--- src/rtl/sram_accum_host_if.sv ---
// Command, payload, accumulator-handshake, SRAM and result signals of sram_accum_host.
// master is the host block itself; slave is its environment.
interface sram_accum_host_if;
    logic        cmd_valid;
    logic [15:0] cmd_len;
    logic        cmd_ready;
    logic        in_valid;
    logic [31:0] in_data;
    logic        in_ready;
    logic        dut_valid;
    logic        dut_ready;
    logic        sram_grant_dut;
    logic        sram_write_enable;
    logic [15:0] sram_write_address;
    logic [31:0] sram_write_data;
    logic [15:0] sram_read_address;
    logic [31:0] sram_read_data;
    logic        res_valid;
    logic [31:0] res_data;
    logic        res_err;
    logic        res_ready;

    modport master (
        input  cmd_valid, cmd_len, in_valid, in_data, dut_ready, sram_read_data, res_ready,
        output cmd_ready, in_ready, dut_valid, sram_grant_dut, sram_write_enable,
               sram_write_address, sram_write_data, sram_read_address,
               res_valid, res_data, res_err
    );

    modport slave (
        output cmd_valid, cmd_len, in_valid, in_data, dut_ready, sram_read_data, res_ready,
        input  cmd_ready, in_ready, dut_valid, sram_grant_dut, sram_write_enable,
               sram_write_address, sram_write_data, sram_read_address,
               res_valid, res_data, res_err
    );
endinterface

--- src/rtl/sram_accum_host.sv ---
// Host initiator for the SRAM float accumulator: loads header and payload into SRAM,
// kicks the accumulator, then reads the sum back from address N+1.
module sram_accum_host #(
    parameter int unsigned MAX_LEN = 32'd65534
) (
    input logic               clk,
    input logic               reset,
    sram_accum_host_if.master bus
);

    typedef enum logic [3:0] {
        StIdle,
        StWrHdr,
        StWrData,
        StStart,
        StWaitBusy,
        StWaitDone,
        StRdAddr,
        StRdData,
        StResult
    } state_e;

    state_e      state_q;
    logic [15:0] n_q;
    logic [15:0] k_q;
    logic        cmd_len_ok;
    logic        n_zero;
    logic        n_over;

    always_comb begin
        cmd_len_ok = (bus.cmd_len != 16'd0) && (32'(bus.cmd_len) <= MAX_LEN);
        n_zero     = (n_q == 16'd0);
        n_over     = (32'(n_q) > MAX_LEN);
    end

    always_ff @(posedge clk) begin
        if (reset) begin
            state_q                <= StIdle;
            n_q                    <= '0;
            k_q                    <= '0;
            bus.cmd_ready          <= 1'b0;
            bus.in_ready           <= 1'b0;
            bus.dut_valid          <= 1'b0;
            bus.sram_grant_dut     <= 1'b0;
            bus.sram_write_enable  <= 1'b0;
            bus.sram_write_address <= '0;
            bus.sram_write_data    <= '0;
            bus.sram_read_address  <= '0;
            bus.res_valid          <= 1'b0;
            bus.res_data           <= '0;
            bus.res_err            <= 1'b0;
        end else begin
            bus.sram_write_enable <= 1'b0;
            unique case (state_q)
                StIdle: begin
                    bus.cmd_ready <= 1'b1;
                    if (bus.cmd_valid && bus.cmd_ready) begin
                        bus.cmd_ready <= 1'b0;
                        n_q           <= bus.cmd_len;
                        k_q           <= 16'd1;
                        state_q       <= StWrHdr;
                        // Header write and first payload slot open on the cycle after the command.
                        if (cmd_len_ok) begin
                            bus.sram_write_enable  <= 1'b1;
                            bus.sram_write_address <= '0;
                            bus.sram_write_data    <= {16'h0, bus.cmd_len};
                            bus.in_ready           <= 1'b1;
                        end
                    end
                end
                StWrHdr, StWrData: begin
                    if (n_zero || n_over) begin
                        bus.res_valid <= 1'b1;
                        bus.res_data  <= n_zero ? 32'h0000_0000 : 32'h7FC0_0000;
                        bus.res_err   <= n_over;
                        state_q       <= StResult;
                    end else if (bus.in_ready) begin
                        state_q <= StWrData;
                        if (bus.in_valid) begin
                            bus.sram_write_enable  <= 1'b1;
                            bus.sram_write_address <= k_q;
                            bus.sram_write_data    <= bus.in_data;
                            k_q                    <= k_q + 16'd1;
                            if (k_q == n_q) begin
                                bus.in_ready <= 1'b0;
                            end
                        end
                    end else begin
                        // Last payload write has landed; hand the SRAM over.
                        bus.sram_grant_dut <= 1'b1;
                        bus.dut_valid      <= 1'b1;
                        state_q            <= StStart;
                    end
                end
                StStart: begin
                    if (bus.dut_ready) begin
                        bus.dut_valid <= 1'b0;
                        state_q       <= StWaitBusy;
                    end
                end
                StWaitBusy: begin
                    if (!bus.dut_ready) begin
                        state_q <= StWaitDone;
                    end
                end
                StWaitDone: begin
                    if (bus.dut_ready) begin
                        bus.sram_grant_dut    <= 1'b0;
                        bus.sram_read_address <= n_q + 16'd1;
                        state_q               <= StRdAddr;
                    end
                end
                StRdAddr: begin
                    state_q <= StRdData;
                end
                StRdData: begin
                    bus.res_data  <= bus.sram_read_data;
                    bus.res_err   <= 1'b0;
                    bus.res_valid <= 1'b1;
                    state_q       <= StResult;
                end
                StResult: begin
                    if (bus.res_ready) begin
                        bus.res_valid <= 1'b0;
                        bus.cmd_ready <= 1'b1;
                        state_q       <= StIdle;
                    end
                end
                default: state_q <= StIdle;
            endcase
        end
    end

endmodule

--- src/flat_wrapper.sv ---
// flat-port wrapper written by rule: the top's interface ports become plain ports
module sram_accum_host_flat 
#(
    parameter int unsigned MAX_LEN = 32'd65534
)
  (clk, reset, bus_cmd_valid, bus_cmd_len, bus_in_valid, bus_in_data, bus_dut_ready, bus_sram_read_data, bus_res_ready, bus_cmd_ready, bus_in_ready, bus_dut_valid, bus_sram_grant_dut, bus_sram_write_enable, bus_sram_write_address, bus_sram_write_data, bus_sram_read_address, bus_res_valid, bus_res_data, bus_res_err);
  sram_accum_host_if bus_i ();
  input logic clk;
  input logic reset;
  input wire logic [$bits(bus_i.cmd_valid)-1:0] bus_cmd_valid;
  input wire logic [$bits(bus_i.cmd_len)-1:0] bus_cmd_len;
  input wire logic [$bits(bus_i.in_valid)-1:0] bus_in_valid;
  input wire logic [$bits(bus_i.in_data)-1:0] bus_in_data;
  input wire logic [$bits(bus_i.dut_ready)-1:0] bus_dut_ready;
  input wire logic [$bits(bus_i.sram_read_data)-1:0] bus_sram_read_data;
  input wire logic [$bits(bus_i.res_ready)-1:0] bus_res_ready;
  output wire logic [$bits(bus_i.cmd_ready)-1:0] bus_cmd_ready;
  output wire logic [$bits(bus_i.in_ready)-1:0] bus_in_ready;
  output wire logic [$bits(bus_i.dut_valid)-1:0] bus_dut_valid;
  output wire logic [$bits(bus_i.sram_grant_dut)-1:0] bus_sram_grant_dut;
  output wire logic [$bits(bus_i.sram_write_enable)-1:0] bus_sram_write_enable;
  output wire logic [$bits(bus_i.sram_write_address)-1:0] bus_sram_write_address;
  output wire logic [$bits(bus_i.sram_write_data)-1:0] bus_sram_write_data;
  output wire logic [$bits(bus_i.sram_read_address)-1:0] bus_sram_read_address;
  output wire logic [$bits(bus_i.res_valid)-1:0] bus_res_valid;
  output wire logic [$bits(bus_i.res_data)-1:0] bus_res_data;
  output wire logic [$bits(bus_i.res_err)-1:0] bus_res_err;
  assign bus_i.cmd_valid = bus_cmd_valid;
  assign bus_i.cmd_len = bus_cmd_len;
  assign bus_i.in_valid = bus_in_valid;
  assign bus_i.in_data = bus_in_data;
  assign bus_i.dut_ready = bus_dut_ready;
  assign bus_i.sram_read_data = bus_sram_read_data;
  assign bus_i.res_ready = bus_res_ready;
  assign bus_cmd_ready = bus_i.cmd_ready;
  assign bus_in_ready = bus_i.in_ready;
  assign bus_dut_valid = bus_i.dut_valid;
  assign bus_sram_grant_dut = bus_i.sram_grant_dut;
  assign bus_sram_write_enable = bus_i.sram_write_enable;
  assign bus_sram_write_address = bus_i.sram_write_address;
  assign bus_sram_write_data = bus_i.sram_write_data;
  assign bus_sram_read_address = bus_i.sram_read_address;
  assign bus_res_valid = bus_i.res_valid;
  assign bus_res_data = bus_i.res_data;
  assign bus_res_err = bus_i.res_err;
  sram_accum_host #(.MAX_LEN(MAX_LEN)) u_core (.clk(clk), .reset(reset), .bus(bus_i));
endmodule
--- config.mk ---
export PLATFORM = ihp-sg13g2
export DESIGN_NAME = sram_accum_host_flat
export DESIGN_NICKNAME = d
export VERILOG_FILES = /design/src/rtl/sram_accum_host_if.sv /design/src/rtl/sram_accum_host.sv /design/src/flat_wrapper.sv
export SDC_FILE = /design/constraint.sdc
export NUM_CORES = 1
export LEC_CHECK = 0
export ABC_AREA = 0
export BUFFER_PORTS_ARGS = -buffer_cell sg13g2_buf_2
export CELL_PAD_IN_SITES_DETAIL_PLACEMENT = 0
export CELL_PAD_IN_SITES_GLOBAL_PLACEMENT = 1
export CORE_UTILIZATION = 43
export DETAILED_ROUTE_END_ITERATION = 8
export GPL_TIMING_DRIVEN = 0
export PLACE_DENSITY_LB_ADDON = 0.3
export SLEW_MARGIN = 5
export SYNTH_ARGS = -nofsm -noshare
export SYNTH_HDL_FRONTEND = slang
export SYNTH_SLANG_ARGS = --single-unit
--- constraint.sdc ---
create_clock -name clk -period 1.7 [get_ports clk]
set_clock_uncertainty 0.05 [all_clocks]
set_input_delay 0.34 -clock clk [delete_from_list [all_inputs] [get_ports clk]]
set_output_delay 0.34 -clock clk [all_outputs]
set_load 0.01 [all_outputs]
Word-level counts from Yosys, hierarchy flattened
Index checks and enable logic that the tools add are counted.
{"block": "op_classes", "n_addsub": 2, "n_reduce_logical": 24, "magnitude_cmp": 2, "eq_ne": 20, "mux": 54}
{"operator": "32-bit two-way mux", "count": 6}
{"operator": "16-bit two-way mux", "count": 9}
{"operator": "32-bit case mux with 2 select lines", "count": 2}
{"operator": "16-bit case mux with 2 select lines", "count": 2}
{"operator": "16-bit by 1-bit adder with 16-bit output, second input constant", "count": 2}
{"operator": "4-bit case mux with 8 select lines", "count": 1}
{"operator": "31-bit two-way mux", "count": 1}
{"operator": "4-bit two-way mux", "count": 6}
{"operator": "1-bit two-way mux", "count": 20}
{"operator": "16-bit == test", "count": 1}
{"operator": "4-bit by 3-bit == test with 1-bit output, second input constant", "count": 4}
{"operator": "16-bit > comparator, second input constant", "count": 1}
{"operator": "16-bit <= comparator, second input constant", "count": 1}
{"operator": "16-bit zero test", "count": 1}
{"operator": "16-bit nonzero test", "count": 1}
{"operator": "2-bit inequality test, second input constant", "count": 7}
{"operator": "1-bit case mux with 2 select lines", "count": 6}
{"operator": "4-bit AND reduction", "count": 3}
{"operator": "5-bit AND reduction", "count": 2}
{"operator": "2-bit nonzero test", "count": 5}
{"operator": "4-bit by 2-bit == test with 1-bit output, second input constant", "count": 2}
{"operator": "2-bit by 1-bit inequality test with 1-bit output, second input constant", "count": 4}
{"operator": "2-bit AND reduction", "count": 4}
{"operator": "6-bit AND reduction", "count": 1}
{"operator": "other kinds (9)", "count": 10}
{"block": "word_totals", "register_bits": 139, "elab_cells": 116, "output_inout_bits": 103, "inputBits": 86}

Longest topological paths before layout
Gate-level depths: netlist (run 1).
{"block": "depth", "depth_word": 6, "depth_mapped": 11, "depth_no_buf": 6}

Worst setup path after synthesis (run 1)
No wires, ideal clock.
{"block": "synth_path", "kind": "register -> register", "startpoint": "register u_core.state_q[3]", "endpoint": "register, netlist name u_core.bus.sram_write_data[10]", "t_arrival_ns": 1.236, "required_time_ns": 1.523, "path_slack_ns": 0.287, "setup_ns": 0.127, "period_less_slack_ns": 1.413, "path_stages_with_launch": 11, "n_path_buf": 5, "cell_sequence": "dfrbpq_1 buf_4 or2_1 buf_4 or4_1 buf_4 or3_1 buf_4 buf_2 a221oi_1 nor3_2"}
{"block": "synth_via", "elab_chain_cells": 4, "elab_cells_between_ends": 12, "classes_between": "eq/ne (7); mux (1); reduce/logical (4)"}
{"element": "start, declared", "line": "sram_accum_host.sv:23", "text": "state_e state_q;"}
{"element": "start signal, assigned", "line": "sram_accum_host.sv:38", "text": "state_q <= StIdle;"}
{"element": "start signal, assigned", "line": "sram_accum_host.sv:61", "text": "state_q <= StWrHdr;"}
{"element": "start signal, assigned", "line": "sram_accum_host.sv:76", "text": "state_q <= StResult;"}
{"element": "4-bit by 1-bit == test with 1-bit output or 4-bit by 2-bit == test with 1-bit output (tied branches)", "line": "sram_accum_host.sv:54", "text": "unique case (state_q)"}
{"element": "2-bit OR reduction", "line": "sram_accum_host.sv:54"}
{"element": "2-bit by 1-bit inequality test with 1-bit output (no source line), or another cell as far along"}
{"element": "6-bit AND reduction (no source line)"}
Parallel ways exist; a longest one is shown, timed or not.
A chain may end at the register's enable or synchronous reset.

Worst setup path after layout (run 1)
{"block": "layout_path", "startpoint": "register u_core.state_q[3]", "endpoint": "register, netlist name u_core.bus.sram_write_data[12]"}
{"block": "layout_via", "elab_chain_cells": 4, "elab_cells_between_ends": 12, "classes_between": "eq/ne (7); mux (1); reduce/logical (4)"}
{"element": "4-bit by 1-bit == test with 1-bit output or 4-bit by 2-bit == test with 1-bit output (tied branches)", "line": "sram_accum_host.sv:54"}
{"element": "2-bit OR reduction", "line": "sram_accum_host.sv:54"}
{"element": "2-bit by 1-bit inequality test with 1-bit output (no source line), or another cell as far along"}
{"element": "6-bit AND reduction (no source line)"}
Parallel ways exist; a longest one is shown, timed or not.

==> out/metrics.yaml, run 1 <==
finish:
  fillers: 1615
  layout-drive-gt1-share_pct: 25.49
  antenna_cells: 0
  nets: 1340
  fin_area_um2: 18250
  fin_util_pct: 61.40
  syn_to_final_growth_pct: 38.35
grt:
  top_usage_layer: "Metal2"
  use_metal2_pct: 24.50
  grt_antenna_before_repair: 0
  overflow: 0
  grt_pass1_wl_mm: 51.17
  grt_usage_pct: 10.16
  metal4_usage_pct: 0.1900
  grt_pass1_vias: 7329
  grt_max_degree: 17
  gr-usage-metal3_pct: 16.77
worst_setup_path:
  cp_slowest_cell: "a221oi_1"
  crit_path_start_kind: "register"
  crit_top_cell: "buf_8"
  rr_startpoint: "u_core.state_q[3]$_SDFFE_PP0P_"
  critPathRequiredTime_ns: 1.89
  rrSetupSlack_ns: 0.03
  worst_setup_path_end_kind: "register"
  worst-path-buf-inv: 7
  reg2reg_depth: 12
  cp.arrival_ns: 1.86
  crit_type: "register to register"
  crit_path_cell_trace: "buf_4, buf_8, or2_1, buf_8, or4_1, buf_8, or3_1, buf_8, buf_8, buf_8, a221oi_1, nor3_2"
  r2r-end: "u_core.bus.sram_write_data[12]$_SDFFE_PP0P_"
  crit_fanout: 8
  critPathTopFamily: "buffers and inverters"
  critPathMaxStageDelay_ns: 0.20
power_and_ir_drop:
  p_leak_nw: 827.8
  irDropWorstVdd_mv: 9.840
  power_density_nw_per_um2: 629.6
synth:
  ys.flop_type: "dfrbpq_1"
  synth_common_cells: "dfrbpq_1, nand2_1, a21oi_1, nor2_1, nand3_1"
  synth-simple-area-share_pct: 24.25
  synth_mux_area_share_pct: 0.2751
  netlist_instances: 806
  synth-seq-area-share_pct: 51.63
  synth_comb_area_leader: "simple AND/OR/NAND/NOR gates"
  synth_top_area_share_pct: 51.63
  synthXorXnorAreaFrac_pct: 3.522
  syn_avg_cell_area_um2: 16.37
  yosysWarnings: 1
  synth_top_area_cell: "dfrbpq_1"
  ys_top_cells_by_area: "dfrbpq_1, a21oi_1, nand2_1"
  synth-compound-area-share_pct: 12.87
  yosysUniqueCellTypes: 33
  synth_most_common_cell: "dfrbpq_1"
  synth_seq_cells: 139
  synthesis.area_um2: 13190
cts:
  clk_pin_slew_ns: 0.03
  clock-sinks: 139
  cts_tree: "done"
  clk_latency_ns: 0.37
  clockBufferDepth: 3
  htreeDepth: 5
  clockRootBuffer: "buf_8"
  numCtsBuffers: 49
floorplanning:
  die_x_um: 210.1
  nWellTaps: 0
  die_height_um: 210.1
  die_area_um2: 44160
  io_pins: 189
  std_cell_rows: 45
  start_util_pct: 44.38
  coreArea_um2: 29720
drt:
  wl_mm: 34.03
  antenna_left: 0
  drt_iter0_markers: 380
  drt_pass1_iterations: 5
  dr_total_vias: 6949
  viasPerCell: 5.502
  wl_per_cell_um: 26.94
  drc: 0
flow_run:
  maxCapViolCount: 0
placed_design:
  place_area_um2: 16270
  globalplace.congestion: 0.5770
  numPortBuffers: 187
  dp_hpwl_mm: 27.26
timing:
  setup_violations: 0
  maxSlewViolCount: 0
  worst_slew_pin_slew_ns: 0.2408
  period_share_pct: 98.31
  drv_fanout: 1
  fin_crit_ns: 1.671
  max_freq_mhz: 598.3
  hold_viol: 0
  maxSlewHeadroom_pct: 90.40
status:
  violations: "max-fanout violations"
  status: "finished with violations"
hold_path:
  whs_path_depth: 3
  min_from: "bus_in_data[24]"
  hp-class: "input port to register"
  hold_path_end: "u_core.bus.sram_write_data[24]$_SDFFE_PP0P_"
## layer usage
layer,vias up,wire length [um]
Metal1,3668,-
Metal5,-,0
Metal4,0,846
Metal2,3162,17530
Metal3,119,15660
## cell families (layout without fill, tap and decap cells)
logic type	Yosys count	in the layout
and+or+nand+nor	362	362
AOI/OAI and AO/OA	171	171
DFF	139	139
buffers and inverters	99	418
xor gates and xnor gates	32	32
muxes	2	2
other	1	139
## worst max-delay path by stage
| stage | from | endpoint | slack [ns] | depth (start not counted) |
|---|---|---|---|---|
| floorplan | u_core.state_q[3]$_SDFFE_PP0P_ | u_core.bus.sram_write_data[10]$_SDFFE_PP0P_ | 0.29 | 10 |
| global placement | bus_cmd_len[10] | u_core.bus.sram_write_address[5]$_SDFFE_PP0P_ | 0.06 | 8 |
| detailed placement | u_core.n_q[3]$_SDFFE_PP0P_ | u_core.bus.sram_write_data[22]$_SDFFE_PP0P_ | -0.35 | 11 |
| CTS | u_core.n_q[2]$_SDFFE_PP0P_ | u_core.bus.res_data[18]$_SDFFE_PP0P_ | 0.003 | 12 |
| global route | u_core.state_q[3]$_SDFFE_PP0P_ | u_core.bus.sram_write_data[12]$_SDFFE_PP0P_ | -0.02 | 12 |
| finish | u_core.state_q[3]$_SDFFE_PP0P_ | u_core.bus.sram_write_data[12]$_SDFFE_PP0P_ | 0.03 | 12 |
## worst register-to-register path, stage delays in order, from the launching register on
cell      delay, ns
dfrbpq_1       0.17
buf_4          0.08
buf_8          0.08
or2_1          0.11
buf_8          0.09
or4_1          0.19
buf_8          0.09
or3_1          0.16
buf_8          0.10
buf_8          0.08
buf_8          0.08
a221oi_1       0.20
nor3_2         0.08
## placed cells by master (no fill, tap or decap), types with 27 or more instances in the layout
master / netlist / routed
dfrbpq_1: 139 / 138
o21ai_1: 34 / 34
tiehi: 1 / 139
nor2_1: 76 / 75
buf_1: 40 / 90
nand2_1: 93 / 91
buf_2: 23 / 216
and2_1: 28 / 28
nand3_1: 55 / 55
a22oi_1: 27 / 27
a21oi_1: 92 / 92
buf_8: 8 / 51
## registers in the layout, summed over array words and instances, names as in the netlist, 4 cells and up
signal,cells
u_core.bus.sram_read_address,16
u_core.k_q,16
u_core.bus.res_data,32
u_core.n_q,16
u_core.bus.sram_write_address,16
u_core.state_q,4
u_core.bus.sram_write_data,32
## area by class of cell
cell class,instances,area [um^2],share of cell area (%)
plain buffers,84,956.2,5.240
clock inverters,11,59.88,0.3281
clock buffers,49,1504,8.242
flip-flops and latches,139,6811,37.32
tie cells,139,1009,5.528
repair buffers,261,2386,13.07
inverters,13,70.76,0.3878
multi-input cells,567,5452,29.88
## what timing repair did
action | in CTS | in global routing
endpoints found under the setup margin | 76 | 91
setup buffers | 4 | 17
hold buffers | 0 | 0
pin swaps | 7 | 18
gates resized for setup | 21 | 35
## report_power, final
| group | switching [mW] | internal, mW | total (mW) |
|---|---|---|---|
| Sequential | 0.123 | 4.89 | 5.01 |
| Combinational | 1.41 | 1.06 | 2.47 |
| Clock | 1.21 | 2.81 | 4.01 |
| Total | 2.74 | 8.75 | 11.5 |
## stage by stage
stage | instances | power (mW) | worst slack (ns) | hold slack (ns) | setup TNS, ns
final | 1263 | 11.49 | 0.02868 | 0.08793 | 0
after global routing | 1263 | 11.92 | -0.02408 | 0.05974 | -0.03368
after CTS | 1247 | 11.35 | 0.002905 | 0.06607 | 0
after detailed placement | 1184 | 7.289 | -0.3532 | 0.2410 | -7.439
after global placement | 1131 | 7.137 | 0.06146 | 0.2331 | 0
after floorplan | 944 | 6.411 | 0.2872 | 0.2430 | 0
Power figures use the tool's default switching activity.
==> inputs of run 2 (changes only) <==
- CELL_PAD_IN_SITES_DETAIL_PLACEMENT: 0 -> not set
- CELL_PAD_IN_SITES_GLOBAL_PLACEMENT: 1 -> not set
- CORE_UTILIZATION: 43 -> 55
- RECOVER_POWER: not set -> 100
==> out/metrics.yaml, run 2 (synthesis gave the netlist of run 1 again) <==
finish:
  fin_util_pct: 77.26  # +16 points
  regArea_um2: 6815  # about the same
  layout-drive-gt1-share_pct: 17.80  # -7.7 points
  antenna_cells: 0  # unchanged
  final_common_cell: "buf_1"
  multiInputGateArea_um2: 5467  # +0.27%
  layout_common_cells: "buf_1, tiehi, dfrbpq_1"
  top_regs: "u_core.bus.res_data (32), u_core.bus.sram_write_data (32)"
  nets: 1341  # +0.075%
  fin_cells: 1264  # +0.079%
  fillers: 985  # -39%
  syn_to_final_growth_pct: 36.88
cts:
  cts_tree: "done"
  clk_pin_slew_ns: 0.03  # about the same
  clk_latency_ns: 0.38  # about the same
  htreeDepth: 5  # unchanged
  clockRootBuffer: "buf_8"
  numCtsBuffers: 49  # unchanged
  clock-sinks: 139  # unchanged
  clockBufferDepth: 3  # unchanged
  cts-hold-fix-buffers: 0  # unchanged
hold_path:
  hp-class: "input port to register"
  whs_path_depth: 3  # unchanged
drt:
  viasPerCell: 5.949  # +8.1%
  drt_iter0_markers: 596  # +57%
  antenna_left: 0  # unchanged
  drc: 0  # unchanged
  wl_mm: 35.76  # +5.1%
  wl_per_cell_um: 28.29  # +5.0%
  dr_total_vias: 7520  # +8.2%
  drt_pass1_iterations: 5  # unchanged
grt:
  grt_usage_pct: 12.72  # +2.6 points
  overflow: 0  # unchanged
  grt_pass1_wl_mm: 52.44  # +2.5%
  grt_pass1_vias: 7367  # +0.52%
  grt_antenna_before_repair: 0  # unchanged
  grt_max_degree: 17  # unchanged
power_and_ir_drop:
  irDropWorstVdd_mv: 10.98  # +12%
  p_leak_nw: 460.3  # -44%
  power_mw: 11.53  # +0.38%
  power_density_nw_per_um2: 638.8  # +1.5%
flow_run:
  maxCapViolCount: 0  # unchanged
worst_setup_path:
  worst_setup_path_end_kind: "register"
  critPathRequiredTime_ns: 1.88  # about the same
  crit_type: "register to register"
  crit_path_start_kind: "register"
  reg2reg_depth: 12  # unchanged
  cp.arrival_ns: 1.90  # +0.04 ns
  crit_fanout: 8  # unchanged
timing:
  maxSlewHeadroom_pct: 88.38  # -2.0 points
  period_share_pct: 101.1  # +2.7 points
  timing.final.ws_setup_ns: -0.01796  # -0.04664 ns
  worst_slew_pin_slew_ns: 0.2913  # +0.05056 ns
  hold_viol: 0  # unchanged
  drv_fanout: 1  # unchanged
  maxSlewViolCount: 0  # unchanged
  fin_crit_ns: 1.718  # +0.04664 ns
  max_freq_mhz: 582.1  # -2.7%
  setup_violations: 2  # +2
floorplanning:
  std_cell_rows: 40  # -11%
  nWellTaps: 0  # unchanged
  die_area_um2: 36050  # -18%
  io_pins: 189  # unchanged
  die_x_um: 189.9  # -9.7%
  die_height_um: 189.9  # -9.7%
  start_util_pct: 56.44  # +12 points
  coreArea_um2: 23370  # -21%
placed_design:
  globalplace.congestion: 0.5917  # +2.5%
  dp_cells: 1184  # unchanged
  numPortBuffers: 187  # unchanged
  dp_hpwl_mm: 26.32  # -3.5%
  pre_cts_slack_ns: -0.1455  # +0.2077 ns
status:
  status: "finished with violations"
  violations: "max-fanout violations, negative setup slack"
==> run 2: changes by cell type in the layout (fill, tap and decap cells not counted), sizes merged <==
| cell | delta |
|---|---|
| buf | +1 |
==> run 2: through the flow <==
step | setup TNS (ns) | instance area (um^2) | hold WS (ns)
after floorplan | 0 | 14190 | 0.2430
after global placement | 0 | 15890 | 0.2329
after detailed placement | -3.585 | 16270 | 0.2382
after CTS | 0 | 17890 | 0.07817
after global routing | -3.001 | 18060 | 0.04482
final | -0.02529 | 18060 | 0.09881
==> run 2: metal layers <==
layer,track usage [%],vias to the layer above,wire [um]
Metal1,-,3683,-
Metal2,32.66,3395,17930
Metal3,19.09,429,14880
Metal4,0.6796,13,2862
Metal5,0,-,90
==> run 2: power breakdown <==
| part | total, mW | switching (mW) | internal [mW] |
|---|---|---|---|
| clock network | 4.02 | 1.21 | 2.81 |
| registers | 5.02 | 0.134 | 4.89 |
| logic | 2.49 | 1.49 | 1.00 |
| total | 11.5 | 2.83 | 8.70 |
==> run 2: repair_timing <==
item,in CTS,in global routing
gates cloned,0,0
gates resized for setup,13,42
setup buffers,4,17
setup endpoints to repair,72,96
pin swaps,6,10
==> run 2: layout make-up <==
cell class | count | area share, %
Multi-Input combinational cell | 567 | 30.28
Timing Repair Buffer | 261 | 12.04
Clock buffer | 49 | 8.331
Buffer | 85 | 5.296
Sequential cell | 139 | 37.74
Clock inverter | 11 | 0.3316
Tie cell | 139 | 5.587
Inverter | 13 | 0.3919
==> run 2: worst paths after layout <==
kind / from / slack (ns) / end
setup reg to reg: u_core.state_q[2]$_SDFFE_PP0P_ / -0.02 / u_core.bus.sram_write_data[8]$_SDFFE_PP0P_
setup / recovery: u_core.state_q[2]$_SDFFE_PP0P_ / -0.02 / u_core.bus.sram_write_data[8]$_SDFFE_PP0P_
hold reg to reg: u_core.bus.res_data[27]$_SDFFE_PP0P_ / 0.25 / u_core.bus.res_data[27]$_SDFFE_PP0P_
hold / removal: bus_in_data[29] / 0.1 / u_core.bus.sram_write_data[29]$_SDFFE_PP0P_
==> run 2: critical path, stage by stage, from the launching register on <==
cell,delay [ns]
dfrbpq_1,0.17
buf_4,0.08
buf_8,0.08
or2_1,0.13
buf_8,0.09
or4_1,0.19
buf_8,0.09
or3_1,0.16
buf_8,0.10
buf_4,0.09
buf_4,0.10
a221oi_1,0.18
nor3_2,0.06
